$ cat config.mk
export PLATFORM = ihp-sg13g2
export DESIGN_NAME = cross_bar_drr_arbiter_mx1
export DESIGN_NICKNAME = d
export VERILOG_FILES = /design/src/rtl/cross_bar_drr_arbiter_mx1.sv
export SDC_FILE = /design/constraint.sdc
export NUM_CORES = 1
export LEC_CHECK = 0
export BUFFER_PORTS_ARGS = -buffer_cell sg13g2_buf_2
export CAP_MARGIN = 20
export CORE_UTILIZATION = 50
export DETAILED_ROUTE_END_ITERATION = 16
export PLACE_DENSITY = 0.89
export REMOVE_ABC_BUFFERS = 1
export SLEW_MARGIN = 5
export SYNTH_ARGS = -nofsm -noshare
export SYNTH_HDL_FRONTEND = slang
export SYNTH_SLANG_ARGS = --single-unit
$ cat constraint.sdc
create_clock -name aclk -period 1.91 [get_ports aclk]
set_input_delay 0.382 -clock aclk [delete_from_list [all_inputs] [get_ports aclk]]
set_output_delay 0.382 -clock aclk [all_outputs]
set_load 0.01 [all_outputs]
$ cat src/rtl/cross_bar_drr_arbiter_mx1.sv
// M-to-1 AXI-Stream packet arbiter using deficit round robin; whole packets only,
// granted channel index forwarded on m_axis_tid.
module cross_bar_drr_arbiter_mx1 #(
  parameter int unsigned MSEL_WIDTH = 2,
  parameter int unsigned CHANNEL_NO = 2**MSEL_WIDTH,
  parameter int unsigned DATA_WIDTH = 32,
  parameter int unsigned DC_WIDTH   = 16,
  parameter int unsigned QUANTUM    = 8
) (
  input  logic                           aclk,
  input  logic                           areset,
  input  logic [CHANNEL_NO*DC_WIDTH-1:0] s_axis_plen,
  input  logic [CHANNEL_NO*DATA_WIDTH-1:0] s_axis_tdata,
  input  logic [CHANNEL_NO-1:0]          s_axis_tvalid,
  input  logic [CHANNEL_NO-1:0]          s_axis_tlast,
  output logic [CHANNEL_NO-1:0]          s_axis_tready,
  output logic [DATA_WIDTH-1:0]          m_axis_tdata,
  output logic [MSEL_WIDTH-1:0]          m_axis_tid,
  output logic                           m_axis_tvalid,
  output logic                           m_axis_tlast,
  input  logic                           m_axis_tready,
  output logic                           len_err
);

  localparam logic [DC_WIDTH-1:0]   DC_MAX   = '1;
  localparam logic [MSEL_WIDTH-1:0] PTR_LAST = MSEL_WIDTH'(CHANNEL_NO - 1);

  typedef enum logic [1:0] {VISIT, CHECK, ACTIVE} state_t;

  state_t                  state, state_nx;
  logic [MSEL_WIDTH-1:0]   ptr, ptr_nx, ptr_inc;
  logic [DC_WIDTH-1:0]     dc    [CHANNEL_NO];
  logic [DC_WIDTH-1:0]     dc_nx [CHANNEL_NO];
  logic [DC_WIDTH-1:0]     rem, rem_nx;

  logic [DC_WIDTH-1:0]     plen_a [CHANNEL_NO];
  logic [DATA_WIDTH-1:0]   data_a [CHANNEL_NO];

  logic [DC_WIDTH-1:0]     cur_dc, cur_plen, eff_len, dc_topped;
  logic [DC_WIDTH:0]       dc_sum;
  logic                    cur_valid, cur_last;

  // Per-channel views of the flattened input buses
  for (genvar g = 0; g < CHANNEL_NO; g++) begin : g_view
    assign plen_a[g] = s_axis_plen[g*DC_WIDTH +: DC_WIDTH];
    assign data_a[g] = s_axis_tdata[g*DATA_WIDTH +: DATA_WIDTH];
  end

  assign cur_dc    = dc[ptr];
  assign cur_plen  = plen_a[ptr];
  assign cur_valid = s_axis_tvalid[ptr];
  assign cur_last  = s_axis_tlast[ptr];
  assign eff_len   = (cur_plen == '0) ? DC_WIDTH'(1) : cur_plen;
  assign ptr_inc   = (ptr == PTR_LAST) ? '0 : ptr + MSEL_WIDTH'(1);

  // Quantum top-up saturates at all-ones so long packets eventually get granted
  assign dc_sum    = {1'b0, cur_dc} + (DC_WIDTH+1)'(QUANTUM);
  assign dc_topped = dc_sum[DC_WIDTH] ? DC_MAX : dc_sum[DC_WIDTH-1:0];

  always_ff @(posedge aclk) begin
    if (areset) begin
      state <= VISIT;
      ptr   <= '0;
      rem   <= '0;
      for (int i = 0; i < int'(CHANNEL_NO); i++) dc[i] <= '0;
    end else begin
      state <= state_nx;
      ptr   <= ptr_nx;
      rem   <= rem_nx;
      for (int i = 0; i < int'(CHANNEL_NO); i++) dc[i] <= dc_nx[i];
    end
  end

  always_comb begin
    state_nx      = state;
    ptr_nx        = ptr;
    rem_nx        = rem;
    dc_nx         = dc;
    m_axis_tvalid = 1'b0;
    m_axis_tlast  = 1'b0;
    m_axis_tdata  = '0;
    m_axis_tid    = '0;
    s_axis_tready = '0;
    len_err       = 1'b0;

    unique case (state)
      VISIT: begin
        if (!cur_valid) begin
          dc_nx[ptr] = '0;
          ptr_nx     = ptr_inc;
        end else begin
          dc_nx[ptr] = dc_topped;
          state_nx   = CHECK;
        end
      end

      CHECK: begin
        if (!cur_valid) begin
          dc_nx[ptr] = '0;
          ptr_nx     = ptr_inc;
          state_nx   = VISIT;
        end else if (eff_len <= cur_dc || cur_dc == DC_MAX) begin
          rem_nx   = eff_len;
          state_nx = ACTIVE;
        end else begin
          ptr_nx   = ptr_inc;
          state_nx = VISIT;
        end
      end

      ACTIVE: begin
        m_axis_tvalid      = cur_valid;
        m_axis_tdata       = data_a[ptr];
        m_axis_tlast       = cur_last;
        m_axis_tid         = ptr;
        s_axis_tready[ptr] = m_axis_tready;
        // Accepted beat: charge the deficit, track declared length, re-check after tlast
        if (cur_valid && m_axis_tready) begin
          if (cur_dc != '0) dc_nx[ptr] = cur_dc - DC_WIDTH'(1);
          if (rem == '0) len_err = 1'b1;
          else           rem_nx  = rem - DC_WIDTH'(1);
          if (cur_last) state_nx = CHECK;
        end
      end

      default: state_nx = VISIT;
    endcase
  end

endmodule

==> impl_metrics.yaml <==
outcome:
  status: "finished, violations left"
  violations: "max-fanout violations, negative setup slack"
synthesis:
  synth_cell_types: 38
  syn_inst: 921
  synth_area_sq_um: 14100
  yosysWarnings: 1
  ys.flop_type: "dfrbpq_1"
  syn_area_per_cell_sq_um: 15.3
  ys_seq_area_share_pct: 29.3
  synth_seq_cells: 84
worst_setup_path:
  cp.required_ps: 2070
  startpoint: "ptr[1]"
  rr_worst_depth: 14
  crit_type: "flip-flop to flip-flop"
  cp-end-kind: "flip-flop"
  endpoint: "rem[14]"
  r2r-end: "rem[14]"
  arrival_ps: 2700
  start_kind: "flip-flop"
  crit_path_max_fanout: 8
  r2r_slack_ps: -630
  rr_startpoint: "ptr[1]"
floorplanning:
  floorplan.initialDensity_pct: 50.6
  taps: 0
  die_y_microns: 203
  coreArea_sq_um: 27800
  die_area_sq_um: 41100
  ios: 244
  die_w_microns: 203
  std_cell_rows: 44
cells_and_area:
  nNetsFinal: 1719
  n_fill_cell: 967
  layout-drive-gt1-share_pct: 31.5
  diodes: 0
  final_area_sq_um: 20700
  area_growth_syn_to_layout_pct: 47.1
global_routing:
  grt_max_degree: 17
  grt_pass1_wl_mm: 81.4
  antenna_found_initial: 0
  overflow: 0
  first_global_vias: 10122
  track_usage_pct: 17.8
timing:
  whs_ps: 310
  finalHoldViolCount: 0
  finalCritPeriodShare_pct: 133
  max_slew_margin_pct: 82.1
  maxSlewViolCount: 0
  finalSetupTns_ps: -34670
  worst_clock_skew_ps: 13.5
  tightestPinTransition_ps: 449
  finalWorstSetupSlack_ps: -625
  drv_fanout: 1
  max_freq_mhz: 394
  finalSetupViolations: 84
  grt_setup_unrepaired: "yes"
  final.min_clock_period_ps: 2540
job:
  drv_cap: 0
power_and_ir_drop:
  powerDensity_nw_per_um2: 532
  p_leak_nw: 669
  clkPwrFrac_pct: 18.0
  p_switching_mw: 4.03
  switching_share_pct: 36.6
  combPwrFrac_pct: 58.7
  p_seq_share_pct: 23.4
  internal-power_mw: 6.98
  peakVddDrop_mv: 33.4
place:
  placed_area_sq_um: 17900
  preCtsSetupSlack_ps: -229
  place.gp.congestion: 0.636
  hpwlAfterDp_mm: 37.5
  io_buffer_count: 243
clock_network:
  h-tree-depth: 4
  cts.sinks: 84
  cts_made_buffers: 17
  clockRootBuffer: "buf_8"
  cts_tree: "built"
  path_clk_slew_ps: 30
  clock_latency_ps: 320
  hold_buffers: 0
  clock_path_buffers: 2
detailed_routing:
  first_pass_iters: 5
  drc_errors: 0
  avgRoutedWirePerCell_microns: 44.2
  via_count: 12209
  drt_iter0_markers: 2068
  drt_wl_total_mm: 67.4
  vias_per_cell: 8.00
  drtAntennaViolNets: 0
hold_path:
  hold_class: "flip-flop to flip-flop"
## sequential cells by signal, summed over array words and instances, names as in the netlist
name,flops
dc,64
rem,16
ptr,2
state,2
## logic make-up after synthesis
kind of cell,share of synthesized area (%)
AND/OR/NAND/NOR,24.5
AO/OA/AOI/OAI,16.4
other,0.0516
flip-flops,29.3
multiplexers,18.0
buffers and inverters,8.99
XOR/XNOR,2.79
## repair_timing
item	4_1_cts	5_1_grt
endpoints found under the setup margin	118	116
pin swaps	74	65
resized for setup	114	75
setup buffers	72	71
## power by group through the flow
stage / registers (mW) / logic, mW / clock network [mW]
2_1_floorplan: 2.87 / 3.01 / 0
6_report: 2.57 / 6.46 / 1.98
4_1_cts: 2.56 / 5.32 / 1.91
5_1_grt: 2.57 / 6.56 / 2.02
3_5_place_dp: 2.58 / 4.56 / 0
3_3_place_gp: 2.57 / 4.44 / 0
## per-layer routing
metal	routed length [microns]	vias to the layer above	global-route usage, %
Metal5	1180	-	0
Metal1	-	4566	-
Metal3	23500	1958	23.0
Metal4	17000	234	7.07
Metal2	25700	5451	44.6
## worst min path at each step
stage	cells after the start	slack, ps	to	from
2_1_floorplan	2	260	dc[16]	dc[16]
3_3_place_gp	2	270	dc[30]	dc[30]
3_5_place_dp	2	280	dc[31]	dc[31]
4_1_cts	2	290	dc[28]	dc[28]
5_1_grt	2	330	dc[51]	dc[51]
6_report	2	310	dc[51]	dc[51]
## Yosys cell counts, types with 17 or more instances
master	count	area share (%)
o21ai_1	97	6.3
dfrbpq_1	84	29
nand2_1	75	3.9
nor2_1	75	3.9
mux4_1	66	18
a22oi_1	61	4.7
nand2b_1	54	3.5
buf_1	53	2.7
and2_1	44	2.8
a21oi_1	41	2.6
inv_1	32	1.2
nand3_1	28	1.8
nor2b_1	28	1.8
nor3_1	21	1.4
xnor2_1	17	1.8
## critical path: stages (launching register included)
cell,delay (ps)
dfrbpq_2,200
buf_8,100
buf_2,100
mux4_1,280
buf_1,150
nor4_2,90
buf_1,90
a21o_1,140
a221oi_1,290
buf_1,170
nor2_2,60
or4_1,240
buf_8,130
a221oi_1,180
o21ai_1,150
## cell usage in the layout (no fill, tap or decap), types with 23 or more instances in the layout
cell type  Yosys  routed
nor2_1        75      67
a22oi_1       61      61
nand2b_1      54      54
buf_1         53     214
dfrbpq_1      84      82
mux4_1        66      66
a21oi_1       41      24
nand2_1       75      56
inv_1         32      43
buf_2         16     304
tiehi          1      84
buf_8          9      45
o21ai_1       97      97
and2_1        44      42
nand3_1       28      28
buf_16         4      23
## stage by stage
step / power [mW] / cells / util, %
global placement: 7.01 / 1373 / 64.3
detailed placement: 7.14 / 1373 / 64.3
global route: 11.2 / 1526 / 74.5
CTS: 9.78 / 1474 / 71.7
floorplan: 5.88 / 912 / -
finish: 11.0 / 1526 / 74.5
## cell type report
type / count / area [sq um] / share of cell area [%]
sequential: 84 / 4120 / 19.9
inverter: 35 / 205 / 0.991
clock buffer: 17 / 749 / 3.62
tie: 84 / 610 / 2.95
multi-input combinational: 709 / 9050 / 43.7
timing repair buffer: 585 / 5900 / 28.5
clock inverter: 12 / 65.3 / 0.316
No activity file was read; power rests on OpenSTA's default activity.
